[src/rtl/display_pkg.sv]
// ---------------------------------------------------------------------------
// display_pkg : shared constants for the 4-digit scanned 7-segment driver
// Rev 1.0 - initial release
// ---------------------------------------------------------------------------
`default_nettype none

package display_pkg;

  localparam logic [1:0] DIG_US = 2'd0;
  localparam logic [1:0] DIG_DS = 2'd1;
  localparam logic [1:0] DIG_UM = 2'd2;
  localparam logic [1:0] DIG_DM = 2'd3;

  localparam logic [3:0] AN_OFF  = 4'b1111;
  localparam logic [6:0] SEG_OFF = 7'b0000000;

  // Slot phase encoding
  localparam logic [0:0] APAGADO = 1'b0;
  localparam logic [0:0] MOSTRA  = 1'b1;

endpackage

`default_nettype wire

[src/rtl/varredura_display_if.sv]
// ---------------------------------------------------------------------------
// varredura_display_if : digit patterns / blink requests in, scanned display out
// Rev 1.0 - initial release
// ---------------------------------------------------------------------------
`default_nettype none

interface varredura_display_if;
  logic [6:0] SEG_DM;
  logic [6:0] SEG_UM;
  logic [6:0] SEG_DS;
  logic [6:0] SEG_US;
  logic       BLINK_MIN;
  logic       BLINK_SEG;
  logic [6:0] SEG;
  logic [3:0] AN;
  logic       DP;

  modport master (
    output SEG_DM, SEG_UM, SEG_DS, SEG_US, BLINK_MIN, BLINK_SEG,
    input  SEG, AN, DP
  );

  modport slave (
    input  SEG_DM, SEG_UM, SEG_DS, SEG_US, BLINK_MIN, BLINK_SEG,
    output SEG, AN, DP
  );
endinterface

`default_nettype wire

[src/rtl/contador_mod.sv]
// ---------------------------------------------------------------------------
// contador_mod : mod-N counter with enable and terminal-count output
// Rev 1.0 - initial release
// ---------------------------------------------------------------------------
`default_nettype none

module contador_mod #(
  parameter int N = 4,
  parameter int W = 2
) (
  input  wire logic         clk,
  input  wire logic         rst,
  input  wire logic         i_en,
  output logic [W-1:0]      o_cnt,
  output logic              o_tc
);

  logic [W-1:0] r_cnt;
  logic         w_last;

  assign w_last = (r_cnt == W'(N - 1));
  assign o_tc   = i_en && w_last;
  assign o_cnt  = r_cnt;

  always_ff @(posedge clk) begin
    if (rst) begin
      r_cnt <= '0;
    end else if (i_en) begin
      r_cnt <= w_last ? '0 : r_cnt + 1'b1;
    end
  end

endmodule

`default_nettype wire

[src/rtl/varredura_display.sv]
// ---------------------------------------------------------------------------
// varredura_display : time-multiplexed 4-digit 7-segment scanner with
// per-slot blanking and edit-mode field blinking
// Rev 1.0 - initial release
// ---------------------------------------------------------------------------
`default_nettype none

module varredura_display
  import display_pkg::*;
#(
  parameter int DIV       = 50000,
  parameter int BLANK     = 500,
  parameter int BLINK_DIV = 64
) (
  input  wire logic          CLK,
  input  wire logic          RST,
  varredura_display_if.slave bus
);

  localparam int PW = (DIV > 1)       ? $clog2(DIV)       : 1;
  localparam int FW = (BLINK_DIV > 1) ? $clog2(BLINK_DIV) : 1;

  logic [PW-1:0] w_p;
  logic [1:0]    w_idx;
  logic [FW-1:0] w_f;
  logic          w_tc_p;
  logic          w_tc_idx;
  logic          w_tc_f;
  logic          w_unused_f;

  contador_mod #(.N(DIV), .W(PW)) u_presc (
    .clk(CLK), .rst(RST), .i_en(1'b1), .o_cnt(w_p), .o_tc(w_tc_p)
  );

  contador_mod #(.N(4), .W(2)) u_digito (
    .clk(CLK), .rst(RST), .i_en(w_tc_p), .o_cnt(w_idx), .o_tc(w_tc_idx)
  );

  contador_mod #(.N(BLINK_DIV), .W(FW)) u_quadro (
    .clk(CLK), .rst(RST), .i_en(w_tc_idx), .o_cnt(w_f), .o_tc(w_tc_f)
  );

  assign w_unused_f = ^w_f;

  logic r_ph;

  always_ff @(posedge CLK) begin
    if (RST) begin
      r_ph <= 1'b0;
    end else if (w_tc_f) begin
      r_ph <= ~r_ph;
    end
  end

  logic [6:0] w_pat_sel;
  logic       w_blk_sel;

  always_comb begin
    w_pat_sel = bus.SEG_US;
    w_blk_sel = bus.BLINK_SEG;
    case (w_idx)
      DIG_US: begin w_pat_sel = bus.SEG_US; w_blk_sel = bus.BLINK_SEG; end
      DIG_DS: begin w_pat_sel = bus.SEG_DS; w_blk_sel = bus.BLINK_SEG; end
      DIG_UM: begin w_pat_sel = bus.SEG_UM; w_blk_sel = bus.BLINK_MIN; end
      DIG_DM: begin w_pat_sel = bus.SEG_DM; w_blk_sel = bus.BLINK_MIN; end
      default: begin w_pat_sel = bus.SEG_US; w_blk_sel = bus.BLINK_SEG; end
    endcase
  end

  logic       w_cap;
  logic [6:0] r_hold;
  logic       r_blk;

  assign w_cap = (w_p == '0);

  always_ff @(posedge CLK) begin
    if (RST) begin
      r_hold <= SEG_OFF;
      r_blk  <= 1'b0;
    end else if (w_cap) begin
      r_hold <= w_pat_sel;
      r_blk  <= w_blk_sel;
    end
  end

  // With BLANK=0 the slot is shown in the capture cycle itself, so the
  // freshly selected pattern bypasses the holding register there.
  logic [6:0] w_pat;
  logic       w_blk;

  assign w_pat = w_cap ? w_pat_sel : r_hold;
  assign w_blk = w_cap ? w_blk_sel : r_blk;

  logic w_apagado;

  generate
    if (BLANK > 0) begin : g_blank
      assign w_apagado = (w_p < PW'(BLANK));
    end else begin : g_no_blank
      assign w_apagado = 1'b0;
    end
  endgenerate

  logic [0:0] w_fase;

  assign w_fase = w_apagado ? APAGADO : MOSTRA;

  logic [3:0] r_an;
  logic [6:0] r_seg;
  logic       r_dp;

  always_ff @(posedge CLK) begin
    if (RST) begin
      r_an  <= AN_OFF;
      r_seg <= SEG_OFF;
      r_dp  <= 1'b0;
    end else begin
      case (w_fase)
        MOSTRA: begin
          r_an <= ~(4'b0001 << w_idx);
          if (r_ph && w_blk) begin
            r_seg <= SEG_OFF;
            r_dp  <= 1'b0;
          end else begin
            r_seg <= w_pat;
            r_dp  <= (w_idx == DIG_UM);
          end
        end
        default: begin
          r_an  <= AN_OFF;
          r_seg <= SEG_OFF;
          r_dp  <= 1'b0;
        end
      endcase
    end
  end

  assign bus.AN  = r_an;
  assign bus.SEG = r_seg;
  assign bus.DP  = r_dp;

endmodule

`default_nettype wire

[src/flat_wrapper.sv]
// flat-port wrapper written by rule: the top's interface ports become plain ports
module varredura_display_flat import display_pkg::*;
#(
  parameter int DIV       = 50000,
  parameter int BLANK     = 500,
  parameter int BLINK_DIV = 64
)
  (CLK, RST, bus_SEG_DM, bus_SEG_UM, bus_SEG_DS, bus_SEG_US, bus_BLINK_MIN, bus_BLINK_SEG, bus_SEG, bus_AN, bus_DP);
  varredura_display_if bus_i ();
  input  wire logic CLK;
  input  wire logic RST;
  input wire logic [$bits(bus_i.SEG_DM)-1:0] bus_SEG_DM;
  input wire logic [$bits(bus_i.SEG_UM)-1:0] bus_SEG_UM;
  input wire logic [$bits(bus_i.SEG_DS)-1:0] bus_SEG_DS;
  input wire logic [$bits(bus_i.SEG_US)-1:0] bus_SEG_US;
  input wire logic [$bits(bus_i.BLINK_MIN)-1:0] bus_BLINK_MIN;
  input wire logic [$bits(bus_i.BLINK_SEG)-1:0] bus_BLINK_SEG;
  output wire logic [$bits(bus_i.SEG)-1:0] bus_SEG;
  output wire logic [$bits(bus_i.AN)-1:0] bus_AN;
  output wire logic [$bits(bus_i.DP)-1:0] bus_DP;
  assign bus_i.SEG_DM = bus_SEG_DM;
  assign bus_i.SEG_UM = bus_SEG_UM;
  assign bus_i.SEG_DS = bus_SEG_DS;
  assign bus_i.SEG_US = bus_SEG_US;
  assign bus_i.BLINK_MIN = bus_BLINK_MIN;
  assign bus_i.BLINK_SEG = bus_BLINK_SEG;
  assign bus_SEG = bus_i.SEG;
  assign bus_AN = bus_i.AN;
  assign bus_DP = bus_i.DP;
  varredura_display #(.DIV(DIV), .BLANK(BLANK), .BLINK_DIV(BLINK_DIV)) u_core (.CLK(CLK), .RST(RST), .bus(bus_i));
endmodule
[config.mk]
export PLATFORM = asap7
export DESIGN_NAME = varredura_display_flat
export DESIGN_NICKNAME = d
export VERILOG_FILES = /design/src/rtl/display_pkg.sv /design/src/rtl/varredura_display_if.sv /design/src/rtl/contador_mod.sv /design/src/rtl/varredura_display.sv /design/src/flat_wrapper.sv
export SDC_FILE = /design/constraint.sdc
export NUM_CORES = 1
export LEC_CHECK = 0
export ABC_AREA = 1
export BUFFER_PORTS_ARGS = -buffer_cell BUFx3_ASAP7_75t_R
export CAP_MARGIN = 20
export CORE_MARGIN = 0.75
export CORE_UTILIZATION = 55
export CORNER = TC
export DETAILED_ROUTE_END_ITERATION = 6
export GPL_ROUTABILITY_DRIVEN = 0
export PLACE_DENSITY = 0.79
export SLEW_MARGIN = 20
export SYNTH_ARGS = -nofsm -noshare
export SYNTH_HDL_FRONTEND = slang
export SYNTH_SLANG_ARGS = --single-unit
[constraint.sdc]
# times in ps, capacitances in fF
create_clock -name CLK -period 310 [get_ports CLK]
set_input_delay 15.5 -clock CLK [delete_from_list [all_inputs] [get_ports CLK]]
set_output_delay 15.5 -clock CLK [all_outputs]
set_load 3 [all_outputs]
[asap7_excerpts/config.mk]
# From asap7/config.mk (excerpt)
# The design's config.mk overrides what is set with ?=.
export DONT_USE_CELLS          = *x1p*_ASAP7* *xp*_ASAP7*
export DONT_USE_CELLS          += SDF* ICG*
export MIN_ROUTING_LAYER       ?= M2
export MIN_CLK_ROUTING_LAYER   ?= M4
export MAX_ROUTING_LAYER       ?= M7
[asap7_excerpts/tech.lef]
# From asap7/lef/asap7_tech_1x_201209.lef (excerpt)
LAYER M2
  TYPE ROUTING ;
  DIRECTION HORIZONTAL ;
  WIDTH 0.018 ;
  PITCH 0.045 0.036 ;
END M2
LAYER M3
  TYPE ROUTING ;
  DIRECTION VERTICAL ;
  PITCH 0.036 ;
  WIDTH 0.018 ;
END M3
LAYER M4
  TYPE ROUTING ;
  DIRECTION HORIZONTAL ;
  PITCH 0.048 ;
  WIDTH 0.024 ;
END M4
LAYER M5
  TYPE ROUTING ;
  DIRECTION VERTICAL ;
  PITCH 0.048 ;
  WIDTH 0.024 ;
END M5
LAYER M6
  TYPE ROUTING ;
  DIRECTION HORIZONTAL ;
  PITCH 0.064 ;
  WIDTH 0.032 ;
END M6
LAYER M7
  TYPE ROUTING ;
  DIRECTION VERTICAL ;
  PITCH 0.064 ;
  WIDTH 0.032 ;
  TYPE ROUTING ;
  DIRECTION VERTICAL ;
END M7
# From asap7/lef/asap7sc7p5t_28_R_1x_220121a.lef (excerpt)
SITE asap7sc7p5t
  CLASS CORE ;
  SIZE 0.054 BY 0.270 ;
END asap7sc7p5t
[asap7_excerpts/setRC.tcl]
# From asap7/setRC.tcl (excerpt)
# kohm/um and fF/um, for estimates until the routed wires are extracted.
set_layer_rc -layer M2 -resistance 4.62311E-02 -capacitance 1.84542E-01
set_layer_rc -layer M3 -resistance 3.63251E-02 -capacitance 1.53955E-01
set_layer_rc -layer M4 -resistance 2.03083E-02 -capacitance 1.89434E-01
set_layer_rc -layer M5 -resistance 1.93005E-02 -capacitance 1.71593E-01
set_layer_rc -layer M6 -resistance 1.18619E-02 -capacitance 1.76146E-01
set_layer_rc -layer M7 -resistance 1.25311E-02 -capacitance 1.47030E-01
set_wire_rc -signal -resistance 3.23151E-02 -capacitance 1.73323E-01
set_wire_rc -clock -resistance 5.13971E-02 -capacitance 1.44549E-01
[asap7_excerpts/cells.lib]
/* Parts of the Liberty data used for synthesis and timing (excerpt, values as in the source). It
   holds, for a selection of cell families, the type with the most instances after synthesis of run
   1. It also covers part of the worst setup path after layout of run 1. Some of that path's arcs
   have their delay table, in full. All files have the units and conditions of the first. Everything
   else is left out. */
/* asap7/lib/NLDM/asap7sc7p5t_INVBUF_RVT_TT_nldm_220122.lib.gz */
library (asap7sc7p5t_INVBUF_RVT_TT_nldm_211120) {
  delay_model : table_lookup;
  capacitive_load_unit (1,ff);
  leakage_power_unit : "1pW";
  time_unit : "1ps";
  voltage_unit : "1V";
  nom_temperature : 25;
  nom_voltage : 0.7;
  operating_conditions (PVT_0P7V_25C) {
    process : 1;
    temperature : 25;
    voltage : 0.7;
  }
  lu_table_template (delay_template_7x7_x1) {
    variable_1 : input_net_transition;
    variable_2 : total_output_net_capacitance;
  }
  cell (INVx1_ASAP7_75t_R) {
    area : 0.04374;
    leakage_power () {
      value : 51.1588;
    }
    pin (Y) {
      direction : output;
      function : "!A";
      timing () {
        related_pin : "A";
        timing_sense : negative_unate;
        timing_type : combinational;
        cell_rise (delay_template_7x7_x1) {
          index_1 ("5, 10, 20, 40, 80, 160, 320");
          index_2 ("0.72, 1.44, 2.88, 5.76, 11.52, 23.04, 46.08");
          values ( \
            "6.90715, 9.84125, 15.5755, 26.9756, 49.6911, 95.0852, 185.841", \
            "8.69936, 11.6159, 17.3129, 28.738, 51.4415, 96.774, 187.526", \
            "11.5932, 15.2686, 21.1646, 32.4575, 55.0418, 100.506, 191.151", \
            "15.6899, 20.6986, 28.2361, 39.9619, 62.513, 107.798, 198.791", \
            "21.0838, 28.1233, 38.7407, 54.3196, 77.9532, 123.03, 213.516", \
            "28.5652, 38.3047, 53.061, 74.7708, 106.1, 154.007, 243.749", \
            "38.8422, 52.0426, 72.259, 102.852, 146.785, 210.057, 305.864" \
          );
        }
      }
    }
    pin (A) {
      direction : input;
      capacitance : 0.619928;
    }
  }
}
/* asap7/lib/NLDM/asap7sc7p5t_OA_RVT_TT_nldm_211120.lib.gz */
library (asap7sc7p5t_OA_RVT_TT_nldm_211120) {
  cell (OAI21x1_ASAP7_75t_R) {
    area : 0.11664;
    leakage_power () {
      value : 140.085;
    }
    pin (Y) {
      direction : output;
      function : "(!A1 * !A2) + (!B)";
    }
    pin (A1) {
      direction : input;
      capacitance : 1.1124;
    }
    pin (A2) {
      direction : input;
      capacitance : 0.952497;
    }
    pin (B) {
      direction : input;
      capacitance : 1.25069;
    }
  }
}
/* asap7/lib/NLDM/asap7sc7p5t_SEQ_RVT_TT_nldm_220123.lib */
library (asap7sc7p5t_SEQ_RVT_TT_nldm_220123) {
  lu_table_template (delay_template_7x7) {
    variable_1 : input_net_transition;
    variable_2 : total_output_net_capacitance;
  }
  cell (DFFHQNx1_ASAP7_75t_R) {
    area : 0.2916;
    leakage_power () {
      value : 229.737;
    }
    pin (QN) {
      direction : output;
      function : "IQN";
      timing () {
        related_pin : "CLK";
        timing_sense : non_unate;
        timing_type : rising_edge;
        cell_rise (delay_template_7x7) {
          index_1 ("5, 10, 20, 40, 80, 160, 320");
          index_2 ("0.72, 1.44, 2.88, 5.76, 11.52, 23.04, 46.08");
          values ( \
            "46.8856, 51.7585, 59.6949, 73.0025, 96.6372, 142.289, 233.065", \
            "48.6113, 53.4897, 61.4278, 74.7336, 98.3684, 144.016, 234.801", \
            "51.8696, 56.7494, 64.6866, 77.9935, 101.628, 147.28, 238.056", \
            "57.2704, 62.1524, 70.0953, 83.3979, 107.046, 152.682, 243.462", \
            "64.7174, 69.5804, 77.5282, 90.8352, 114.478, 160.117, 250.894", \
            "74.8327, 79.7006, 87.6505, 100.964, 124.6, 170.263, 261.046", \
            "88.0252, 92.9301, 100.866, 114.184, 137.832, 183.475, 274.383" \
          );
        }
      }
    }
    pin (CLK) {
      direction : input;
      capacitance : 0.474736;
    }
    pin (D) {
      direction : input;
      capacitance : 0.558822;
    }
    ff (IQN,IQNN) {
      clocked_on : "CLK";
      next_state : "!D";
    }
  }
}
/* asap7/lib/NLDM/asap7sc7p5t_SIMPLE_RVT_TT_nldm_211120.lib.gz */
library (asap7sc7p5t_SIMPLE_RVT_TT_nldm_211120) {
  lu_table_template (delay_template_7x7_x1) {
    variable_1 : input_net_transition;
    variable_2 : total_output_net_capacitance;
  }
  cell (NAND2x1_ASAP7_75t_R) {
    area : 0.08748;
    leakage_power () {
      value : 91.2355;
    }
    pin (Y) {
      direction : output;
      function : "(!A) + (!B)";
    }
    pin (A) {
      direction : input;
      capacitance : 0.990183;
    }
    pin (B) {
      direction : input;
      capacitance : 0.990331;
    }
  }
  cell (NOR2x1_ASAP7_75t_R) {
    area : 0.08748;
    pin (Y) {
      direction : output;
      function : "(!A * !B)";
      timing () {
        related_pin : "A";
        timing_sense : negative_unate;
        timing_type : combinational;
        cell_fall (delay_template_7x7_x1) {
          index_1 ("5, 10, 20, 40, 80, 160, 320");
          index_2 ("0.72, 1.44, 2.88, 5.76, 11.52, 23.04, 46.08");
          values ( \
            "8.83461, 11.2902, 16.0554, 25.5098, 44.2262, 81.657, 156.35", \
            "10.4794, 12.9493, 17.715, 27.2421, 45.9406, 83.2895, 157.99", \
            "13.661, 16.4268, 21.2972, 30.6636, 49.3392, 86.7716, 161.498", \
            "18.1092, 21.9899, 28.065, 37.7846, 56.781, 93.8669, 168.34", \
            "24.4864, 29.4085, 37.7984, 50.833, 71.2877, 108.57, 182.611", \
            "33.0952, 39.8485, 51.2644, 69.1063, 96.1583, 137.733, 211.773", \
            "45.3213, 54.3711, 69.6452, 93.8672, 130.264, 186.34, 269.013" \
          );
        }
      }
    }
    pin (A) {
      direction : input;
      capacitance : 1.00136;
    }
    pin (B) {
      direction : input;
      capacitance : 1.01718;
    }
  }
}
# The excerpt's cells in the synthesized netlist of run 1
# synth_cells_by_type
cell	count	area_um2
INVx1	49	2.143
DFFHQNx1	45	13.122
NAND2x1	30	2.624
OAI21x1	25	2.916
NOR2x1	22	1.925
other types (28)	128	16.169
all cells	299	38.899

# Worst setup path after layout of run 1, arc by arc
# With extracted wires. A load is pins plus wire; the timer also models wire resistance, so a delay can differ from the table's value at that load.
# layout_launch
path_type	reg2reg
launch_clock_arrival_ps	54.7
# layout_arcs
cell	arc	edges	input_wire_delay_ps	in_slew_ps	fanout	load_cap_fF	arc_delay_ps	t_out_ps
DFFHQNx1	CLK -> QN	rise -> rise	0.0	39.5	4	5.88	83.5	138.2
NOR2x1	A -> Y	rise -> fall	0.7	63.5	1	0.75	22.1	160.9
INVx1	A -> Y	fall -> rise	0.1	21.5	1	1.10	13.8	174.8
NOR2x1	B -> Y	rise -> fall	0.0	15.5	3	3.19	19.2	194.1
AND2x4	B -> Y	fall -> fall	0.2	29.5	2	3.53	27.1	221.5
NAND2x2	A -> Y	fall -> rise	0.4	11.7	5	6.18	22.2	244.1
NAND2x2	B -> Y	rise -> fall	0.3	34.5	7	11.61	30.5	274.8
INVx5	A -> Y	fall -> rise	0.7	44.8	8	6.76	20.1	295.6
AND3x2	A -> Y	rise -> rise	0.7	24.4	1	0.62	29.9	326.2
# layout_path_end
t_arrival_ps	326.2
required_ps	352.7
slack_ps	26.5

==> results of run 1 <==
[layer usage]
metal  routed length, µm  GRT usage (%)  part of all wire (%)  vias up
M5                    15           2.29                   2.3        0
M6                     0              0                     0        0
M4                    50           2.07                   7.6       20
M1                     -              -                     -     1040
M3                   339           19.4                    52      111
M7                     0              0                     0        -
M2                   252           19.6                    38     1349
[logic make-up (layout without fill, tap and decap cells)]
group	count (synthesis)	count (layout)
buf+inv	63	119
simple gates	126	126
compound gates	59	59
flops	45	45
xor+xnor	6	6
[power groups by stage]
stage,logic [W],registers (W),clock network [W]
2_1_floorplan,0.0000308,0.000184,0
3_3_place_gp,0.0000426,0.000184,0
3_5_place_dp,0.0000429,0.000184,0
4_1_cts,0.0000435,0.000176,0.0000785
5_1_grt,0.0000458,0.000176,0.0000830
6_report,0.0000433,0.000176,0.0000770
[flip-flops by register name, summed over array words and instances (netlist names)]
| register | flops |
|---|---|
| u_core.u_quadro.o_cnt | 6 |
| u_core.r_hold | 7 |
| u_core.bus.SEG | 7 |
| u_core.r_ph | 1 |
| u_core.bus.AN | 4 |
| u_core.u_digito.o_cnt | 2 |
| u_core.r_blk | 1 |
| u_core.bus.DP | 1 |
| u_core.u_presc.o_cnt | 16 |
[critical path, delay by kind of cell (launching register included)]
family / cells / cell delay (ps)
and+or+nand+nor: 6 / 151
DFF: 1 / 83
buffers and inverters: 2 / 34
[timing repair]
action / CTS / global route
resized for setup: 0 / 0
hold buffers: 2 / 0
hold endpoints to repair: 6 / 0
[stage by stage]
step	hold slack [ps]	area, µm²
after global routing	1.62	45.4
after detailed placement	39.5	44.7
after global placement	39.1	44.7
after CTS	2.58	45.4
after floorplan	40.3	38.9
final	4.27	45.4
[Yosys cell counts]
library cell / number
DFFHQNx1: 45
NOR3x2: 8
OR2x2: 2
AND2x2: 16
AO22x1: 8
AOI21x1: 13
AND3x1: 8
AND3x2: 6
AOI211x1: 1
XOR2x2: 4
BUFx2: 4
INVx3: 1
OA21x2: 3
AND2x4: 2
INVx4: 2
AND4x1: 1
NOR3x1: 2
INVx1: 49
XOR2x1: 1
NAND2x2: 11
NOR2x2: 6
OAI21x1: 25
XNOR2x2: 1
AO21x1: 9
BUFx12f: 1
NOR2x1: 22
INVx2: 3
OR3x1: 4
NAND3x1: 8
NAND2x1: 30
BUFx6f: 1
BUFx3: 1
INVx5: 1
[area by class of cell]
type | count | share of cell area [%]
repair buffers | 56 | 11.0
multi-input cells | 191 | 49.2
clock buffers | 7 | 1.22
inverters | 56 | 5.88
well taps | 60 | 3.85
flip-flops and latches | 45 | 28.9
[worst min-delay path by stage]
stage	to	slack, ps	cells past startpoint
2_1_floorplan	u_core.u_quadro.o_cnt[3]	40	2
3_3_place_gp	u_core.r_ph	39	2
3_5_place_dp	u_core.u_quadro.o_cnt[2]	39	2
4_1_cts	u_core.r_blk	3	4
5_1_grt	u_core.r_blk	2	4
6_report	u_core.r_blk	4	4
==> results.toml, run 1 <==
[outcome]
status = "finished clean"

[setup_path]
reg2reg_depth = 8
crit_chain = "NOR2x1, INVx1, NOR2x1, AND2x4, NAND2x2, NAND2x2, INVx5, AND3x2"
path_class = "flip-flop to flip-flop"
worstPathRequired_ps = 353
worst_setup_path_start_kind = "flip-flop"
critPathMaxFanout = 8
endpoint_kind = "flip-flop"
cp-endpoint = "u_core.u_presc.o_cnt[1]"
slowest_stage = "DFFHQNx1"
rr_endpoint = "u_core.u_presc.o_cnt[1]"
crit_start = "u_core.u_presc.o_cnt[6]"
slowest_delay_ps = 83
timing.rr.start = "u_core.u_presc.o_cnt[6]"
worst-r2r-setup-slack_ps = 27
worstPathArrival_ps = 326

[timing]
tightest_slew_ps = 99.5
period_share_pct = 91.4
slew-limit-headroom_pct = 68.9
slew_violations = 0
clock_skew_ps = 5.75
max_freq_ghz = 3.53
hold_viol = 0
period_needed_ps = 283
rsz0062_at_grt = "false"
setup_viol = 0
finalSetupTns_ps = 0
final.setup.worst_slack_ps = 26.5

[power_and_ir_drop]
p_sw_share_pct = 25.9
total_power_w = 0.000297
pwr-share-comb_pct = 14.6
p_int_w = 0.000220
clockPowerShare_pct = 25.9
ir_drop_uv = 2060
p_sw_w = 0.0000767
power_density_nw_per_um2 = 6530
p_seq_share_pct = 59.4
power_leakage_nw = 41.0

[floorplanning]
initial_core_util_pct = 57.4
core_area_um2 = 67.8
ioPinCount = 44
die_y_um = 9.91
die_w_um = 9.91
rows = 30
dieArea_um2 = 98.2

[logic_synthesis]
synth_adder_area_share_pct = 0
synth_comb_area_leader = "simple AND/OR/NAND/NOR gates"
synthCells = 299
ys_seq_area_share_pct = 33.7
synthXorXnorAreaFrac_pct = 2.51
ys_types = 33
synth_compound_area_share_pct = 17.4
synth_nets = 331
post-synth-top-area-cell = "DFFHQNx1"
ys_seq_elements = 45
synth_area_per_cell_um2 = 0.130
synth_top_area_share_pct = 33.7
yosys_warnings = 1
synth.area.top_cells = "DFFHQNx1 (34%), OAI21x1 (7.5%), NAND2x1 (6.7%)"
synth_area_um2 = 38.9
synth-simple-area-share_pct = 37.5

[finish]
multi_input_area_um2 = 22.3
seqCellArea_um2 = 13.1
fillerInstances = 367
fin_nets = 387
drive_gt1_share_pct = 36.3
diodes = 0
final_cell_mix = "BUFx3 (52), INVx1 (49), DFFHQNx1 (45), NAND2x1 (30), OAI21x1 (25)"
fin_util_pct = 67.0
final_cells = 415
final_common_cell = "BUFx3"
area_delta_synth_final_pct = 16.7

[clock_network]
cts_root_buf = "BUFx2"
cts_buffer_depth = 2
cts_sinks = 45
path_clk_slew_ps = 39
cts_buffers = 5
cts_setup_buffers = 0
clkLatencyLatePin_ps = 55
h-tree-depth = 2
cts_tree = "done"

[detailed_routing]
dr.pass1.iters = 2
vias = 2520
wirelength_um = 658
via_per_inst = 6.07
drc = 0
drt-initial-drc-count = 26
ant_nets = 0
wire_per_inst_um = 1.59

[grt]
gr-total-overflow = 0
grt_max_degree = 14
track_usage_pct = 8.99
grt_pass1_wl_um = 1140
grt_pass1_vias = 2506

[hold_path]
hold_class = "input pin to flip-flop"
min_from = "bus_BLINK_MIN"

[placed_design]
io_buffer_count = 43
dp_cells = 406
dpl.hpwl_um = 529
pre_cts_ws_ps = 29.8

[job]
drv_cap = 0
No activity file was read; power rests on OpenSTA's default activity.
==> inputs of run 2 (changes only) <==
--- a/config.mk
+++ b/config.mk
@@ -5,15 +5,13 @@
 export SDC_FILE = /design/constraint.sdc
 export NUM_CORES = 1
 export LEC_CHECK = 0
-export ABC_AREA = 1
 export BUFFER_PORTS_ARGS = -buffer_cell BUFx3_ASAP7_75t_R
 export CAP_MARGIN = 20
 export CORE_MARGIN = 0.75
-export CORE_UTILIZATION = 55
+export CORE_UTILIZATION = 24
 export CORNER = TC
 export DETAILED_ROUTE_END_ITERATION = 6
 export GPL_ROUTABILITY_DRIVEN = 0
-export PLACE_DENSITY = 0.79
 export SLEW_MARGIN = 20
 export SYNTH_ARGS = -nofsm -noshare
 export SYNTH_HDL_FRONTEND = slang
==> run 2 against run 1 <==
Wire length decreased by 17%. Die area is 67% higher. Sequential cell count did not move. Sequential share of layout area grew 5.1 points. Maximum frequency shrank 1.9%. Total power grew 9.3%. Synthesized cell count shrank 22%. Worst setup slack got worse by 5.6 ps.
==> results.toml, run 2 <==
[outcome]
status = "finished clean"

[finish]
area_delta_synth_final_pct = 25.8
diodes = 0
drive_gt1_share_pct = 47.8
final_cell_mix = "BUFx3 (56), DFFHQNx1 (45), AND2x2 (24), NAND2x1 (23), AO21x1 (17)"
final_common_cell = "BUFx3"
fillerInstances = 582
largest_register_ffs = 16
stdcell_area_um2 = 38.6
fin_nets = 322

[power_and_ir_drop]
power_leakage_nw = 37.0
total_power_w = 0.000324
p_int_w = 0.000238
p_sw_w = 0.0000861
power_density_nw_per_um2 = 8390
pwr-share-comb_pct = 12.4
ir_drop_uv = 4460
clockPowerShare_pct = 32.3
p_seq_share_pct = 55.3
p_sw_share_pct = 26.5

[clock_network]
cts_buffers = 5
cts_buffer_depth = 2
cts_root_buf = "BUFx4"
cts_tree = "done"
cts_sinks = 45
h-tree-depth = 2
path_clk_slew_ps = 31
clkLatencyLatePin_ps = 59
cts_setup_buffers = 0

[floorplanning]
die_w_um = 12.8
rows = 41
initial_core_util_pct = 24.6
dieArea_um2 = 164
ioPinCount = 44
die_y_um = 12.8
core_area_um2 = 125

[timing]
period_share_pct = 93.3
setup_viol = 0
period_needed_ps = 289
finalSetupTns_ps = 0
rsz0062_at_grt = "false"
tightest_slew_ps = 112
hold_viol = 0
max_freq_ghz = 3.46
clock_skew_ps = 4.43
final.setup.worst_slack_ps = 20.9
slew_violations = 0
slew-limit-headroom_pct = 64.9

[detailed_routing]
wire_per_inst_um = 1.47
via_per_inst = 5.81
vias = 2167
ant_nets = 0
dr.pass1.iters = 4
drc = 0
drt-initial-drc-count = 30
wirelength_um = 548

[hold_path]
hold_class = "input pin to flip-flop"

[setup_path]
worst_setup_path_start_kind = "flip-flop"
path_class = "flip-flop to flip-flop"
worstPathArrival_ps = 337
worstPathRequired_ps = 358
critPathMaxFanout = 7
endpoint_kind = "flip-flop"

[grt]
grt_max_degree = 24
gr-total-overflow = 0
track_usage_pct = 4.35
grt_pass1_wl_um = 938
grt_pass1_vias = 2186

[logic_synthesis]
ys.flop_type = "DFFHQNx1"
synth.most_common_cell = "DFFHQNx1"
yosys_warnings = 1
ys_types = 23
async_reset_ff_share_pct = 0
synthCells = 234
synth_area_um2 = 30.7
synthTopCellsByCount = "DFFHQNx1 (45), AND2x2 (24), NAND2x1 (23)"
synth_top_area_share_pct = 42.8
ys_seq_elements = 45
synth.area.top_cells = "DFFHQNx1 (43%), AND2x2 (6.8%), NAND2x1 (6.6%)"
synth_nets = 266
synth_area_per_cell_um2 = 0.131
ys_seq_area_share_pct = 42.8
post-synth-top-area-cell = "DFFHQNx1"

[placed_design]
placed_cell_area_um2 = 37.4
io_buffer_count = 43
dpl.hpwl_um = 419
pre_cts_ws_ps = 26.4

[job]
drv_cap = 0
## run 2: changes by cell type in the layout (fill, tap and decap cells not counted), sizes merged, moves of 7 or more
cell	previous run	this run
AOI21	13	2
OAI21	25	5
NAND2	41	23
NAND3	8	0
AO21	9	17
OR4	0	7
INV	56	17
AO22	8	0
NOR3	10	0
OR2	2	14
NOR2	28	2
OA211	0	16
AND2	18	25
OR3	4	13
## run 2: power by group through the flow
stage / clock network [W] / logic [W] / registers [W]
after global routing: 0.000111 / 0.0000425 / 0.000180
after global placement: 0 / 0.0000399 / 0.000187
after CTS: 0.000107 / 0.0000404 / 0.000179
after detailed placement: 0 / 0.0000399 / 0.000187
after floorplan: 0 / 0.0000261 / 0.000188
final: 0.000105 / 0.0000402 / 0.000179
## run 2: path summary, 6_finish.rpt
check	cells after the start	start	slack (ps)	endpoint
hold reg to reg	2	u_core.u_quadro.o_cnt[5]	66	u_core.u_quadro.o_cnt[5]
hold / removal	3	bus_BLINK_MIN	2	u_core.r_blk
setup reg to reg	5	u_core.u_presc.o_cnt[8]	21	u_core.u_quadro.o_cnt[4]
setup / recovery	5	u_core.u_presc.o_cnt[8]	21	u_core.u_quadro.o_cnt[4]
## run 2: critical path: stages (launching register included)
cell	delay (ps)
DFFHQNx1	58
OR2x2	28
OR5x1	64
OR5x1	67
XOR2x2	43
AND2x4	18
## run 2: layout make-up
type                            instances  area (µm²)  share of cell area (%)
Timing Repair Buffer                   59        5.19                    13.4
Clock inverter                          3       0.583                    1.51
Multi-Input combinational cell        164        16.2                    41.9
Sequential cell                        45        13.1                    34.0
Clock buffer                            5       0.510                    1.32
Inverter                               15       0.656                    1.70
Tap cell                               82        2.39                    6.19
## run 2: stage by stage
step	cells	hold WS, ps	utilization (%)
after floorplan	234	25.0	-
after global routing	373	0.653	30.9
final	373	1.95	30.9
after CTS	373	1.53	30.9
after detailed placement	363	45.3	29.9
after global placement	363	45.7	29.9
## run 2: repair_timing
item                                    4_1_cts  5_1_grt
gates resized for setup                       0        0
hold buffers                                  2        0
hold endpoints to repair                      1        0
endpoints found under the setup margin        0        0
## run 2: layer usage
metal  vias up  GRT usage [%]  wire [µm]
M1         917              -          -
M2        1112           10.3        235
M3          91           7.44        238
M4          47           1.17         34
M5           0           2.68         41
M6           0              0          0
M7           -              0          0
## run 2: logic make-up (layout without fill, tap and decap cells)
family	count (synthesis)	count (layout)	synth area share [%]
AO/OA/AOI/OAI	47	47	15.9
XOR/XNOR	9	9	4.70
buffers and inverters	25	82	4.56
flip-flops	45	45	42.8
AND/OR/NAND/NOR	108	108	32.1
==> inputs of run 3 (changes only) <==
--- a/config.mk
+++ b/config.mk
@@ -12,6 +12,7 @@
 export CORNER = TC
 export DETAILED_ROUTE_END_ITERATION = 6
 export GPL_ROUTABILITY_DRIVEN = 0
+export PLACE_DENSITY = 0.45
 export SLEW_MARGIN = 20
 export SYNTH_ARGS = -nofsm -noshare
 export SYNTH_HDL_FRONTEND = slang
==> run 3 against run 2 <==
Combinational power down 2%. Critical endpoint unchanged. Via count down 2.6%. Register-to-register slack better by 2 ps. Maximum frequency up 0.84%.
==> results.toml, run 3 (synthesis results as in run 2) <==
[clock_network]
clkLatencyLatePin_ps = 58
cts_sinks = 45
path_clk_slew_ps = 27
cts_setup_buffers = 0
cts_buffers = 5
cts_tree = "done"
cts_buffer_depth = 2
ctsResizeCount = 0
h-tree-depth = 2
cts_root_buf = "BUFx4"

[finish]
diodes = 0
final_cells = 373
fin_nets = 322
largest_register_ffs = 16
drive_gt1_share_pct = 47.8
area_delta_synth_final_pct = 25.9
final_common_cell = "BUFx3"
stdcell_area_um2 = 38.7
final_cell_mix = "BUFx3 (56), DFFHQNx1 (45), AND2x2 (24), NAND2x1 (23), AO21x1 (17)"

[timing]
hold_viol = 0
hold_ws_ps = 5.84
slew-limit-headroom_pct = 65.0
rsz0062_at_grt = "false"
slew_violations = 0
period_share_pct = 92.5
finalSetupTns_ps = 0
clock_skew_ps = 3.22
tightest_slew_ps = 112
max_freq_ghz = 3.49
setup_viol = 0
period_needed_ps = 287

[setup_path]
endpoint_kind = "flip-flop"
path_class = "flip-flop to flip-flop"
rr_endpoint = "u_core.u_quadro.o_cnt[4]"
critical_path_buf_inv_count = 0
worst-r2r-setup-slack_ps = 23
worstPathArrival_ps = 334
reg2reg_depth = 5
worst_setup_path_start_kind = "flip-flop"
critical_path.most_common_cell = "OR5x1"
timing.rr.start = "u_core.u_presc.o_cnt[8]"
cp_top_family = "simple AND/OR/NAND/NOR gates"
worstPathRequired_ps = 358
slowest_delay_ps = 68
crit_chain = "OR2x2, OR5x1, OR5x1, XOR2x2, AND2x4"
critPathMaxFanout = 7
crit_start = "u_core.u_presc.o_cnt[8]"
slowest_stage = "OR5x1"

[placed_design]
io_buffer_count = 43
placed_cell_area_um2 = 37.4
dpl.hpwl_um = 438
dp_cells = 363

[floorplanning]
rows = 41
ioPinCount = 44
core_area_um2 = 125
die_w_um = 12.8
die_y_um = 12.8
initial_core_util_pct = 24.6
dieArea_um2 = 164

[detailed_routing]
ant_nets = 0
vias = 2110
wire_per_inst_um = 1.54
wirelength_um = 575
drc = 0
via_per_inst = 5.66
dr.pass1.iters = 2
drt-initial-drc-count = 41

[grt]
gr-total-overflow = 0
grt_pass1_wl_um = 945
grt_pass1_vias = 2044
track_usage_pct = 4.50
grt_max_degree = 23

[hold_path]
hold_end = "u_core.r_blk"
min_from = "bus_BLINK_MIN"
hold_class = "input pin to flip-flop"
hold_depth = 3

[power_and_ir_drop]
power_leakage_nw = 37.5
power_density_nw_per_um2 = 8920
ir_drop_uv = 3910

[job]
drv_cap = 0

[outcome]
status = "finished clean"
==> run 3: repair_timing <==
| item | in CTS | in global routing |
|---|---|---|
| hold buffers | 2 | 0 |
| endpoints found under the hold margin | 1 | 0 |
| setup endpoints to repair | 0 | 0 |
==> run 3: worst max path at each step <==
| stage | end | cells past startpoint | slack, ps |
|---|---|---|---|
| global placement | u_core.bus.SEG[1] | 5 | 27 |
| CTS | u_core.u_quadro.o_cnt[4] | 5 | 22 |
| finish | u_core.u_quadro.o_cnt[4] | 5 | 23 |
| floorplan | u_core.u_quadro.o_cnt[4] | 5 | 20 |
| detailed placement | u_core.u_quadro.o_cnt[4] | 5 | 25 |
| global route | u_core.u_quadro.o_cnt[4] | 5 | 16 |
==> run 3: cell type report <==
| type | instances | area (µm²) |
|---|---|---|
| clock buffers | 6 | 0.948 |
| fillers | 603 | 86.3 |
| well taps | 82 | 2.39 |
| clock inverters | 2 | 0.175 |
| flip-flops and latches | 45 | 13.1 |
| repair buffers | 59 | 5.19 |
| inverters | 15 | 0.656 |
| multi-input cells | 164 | 16.2 |
==> run 3: tightest hold or removal path, cell delays in order <==
cell,delay (ps)
BUFx3,14
AO21x1,19
OA211x2,30
==> run 3: per-stage QoR <==
step                      worst slack, ps  total power (W)  utilization (%)
final                                23.3         0.000345             30.9
after global routing                 15.6         0.000356             30.9
after CTS                            22.1         0.000349             30.9
after detailed placement             24.5         0.000227             29.9
after global placement               26.9         0.000227             29.9
after floorplan                      19.9         0.000214                -
==> run 3: where the power goes <==
group / internal, W / switching [W] / leakage, nW
clock network: 0.0000647 / 0.0000606 / 1.52
logic: 0.0000235 / 0.0000159 / 26.1
registers: 0.000177 / 0.00000273 / 9.90
total: 0.000265 / 0.0000792 / 37.5
==> run 3: layer usage <==
layer | wire (µm) | global-route usage (%)
M4 | 31 | 1.42
M5 | 40 | 2.58
M2 | 268 | 10.8
M6 | 0 | 0
M3 | 234 | 7.57
M7 | 0 | 0
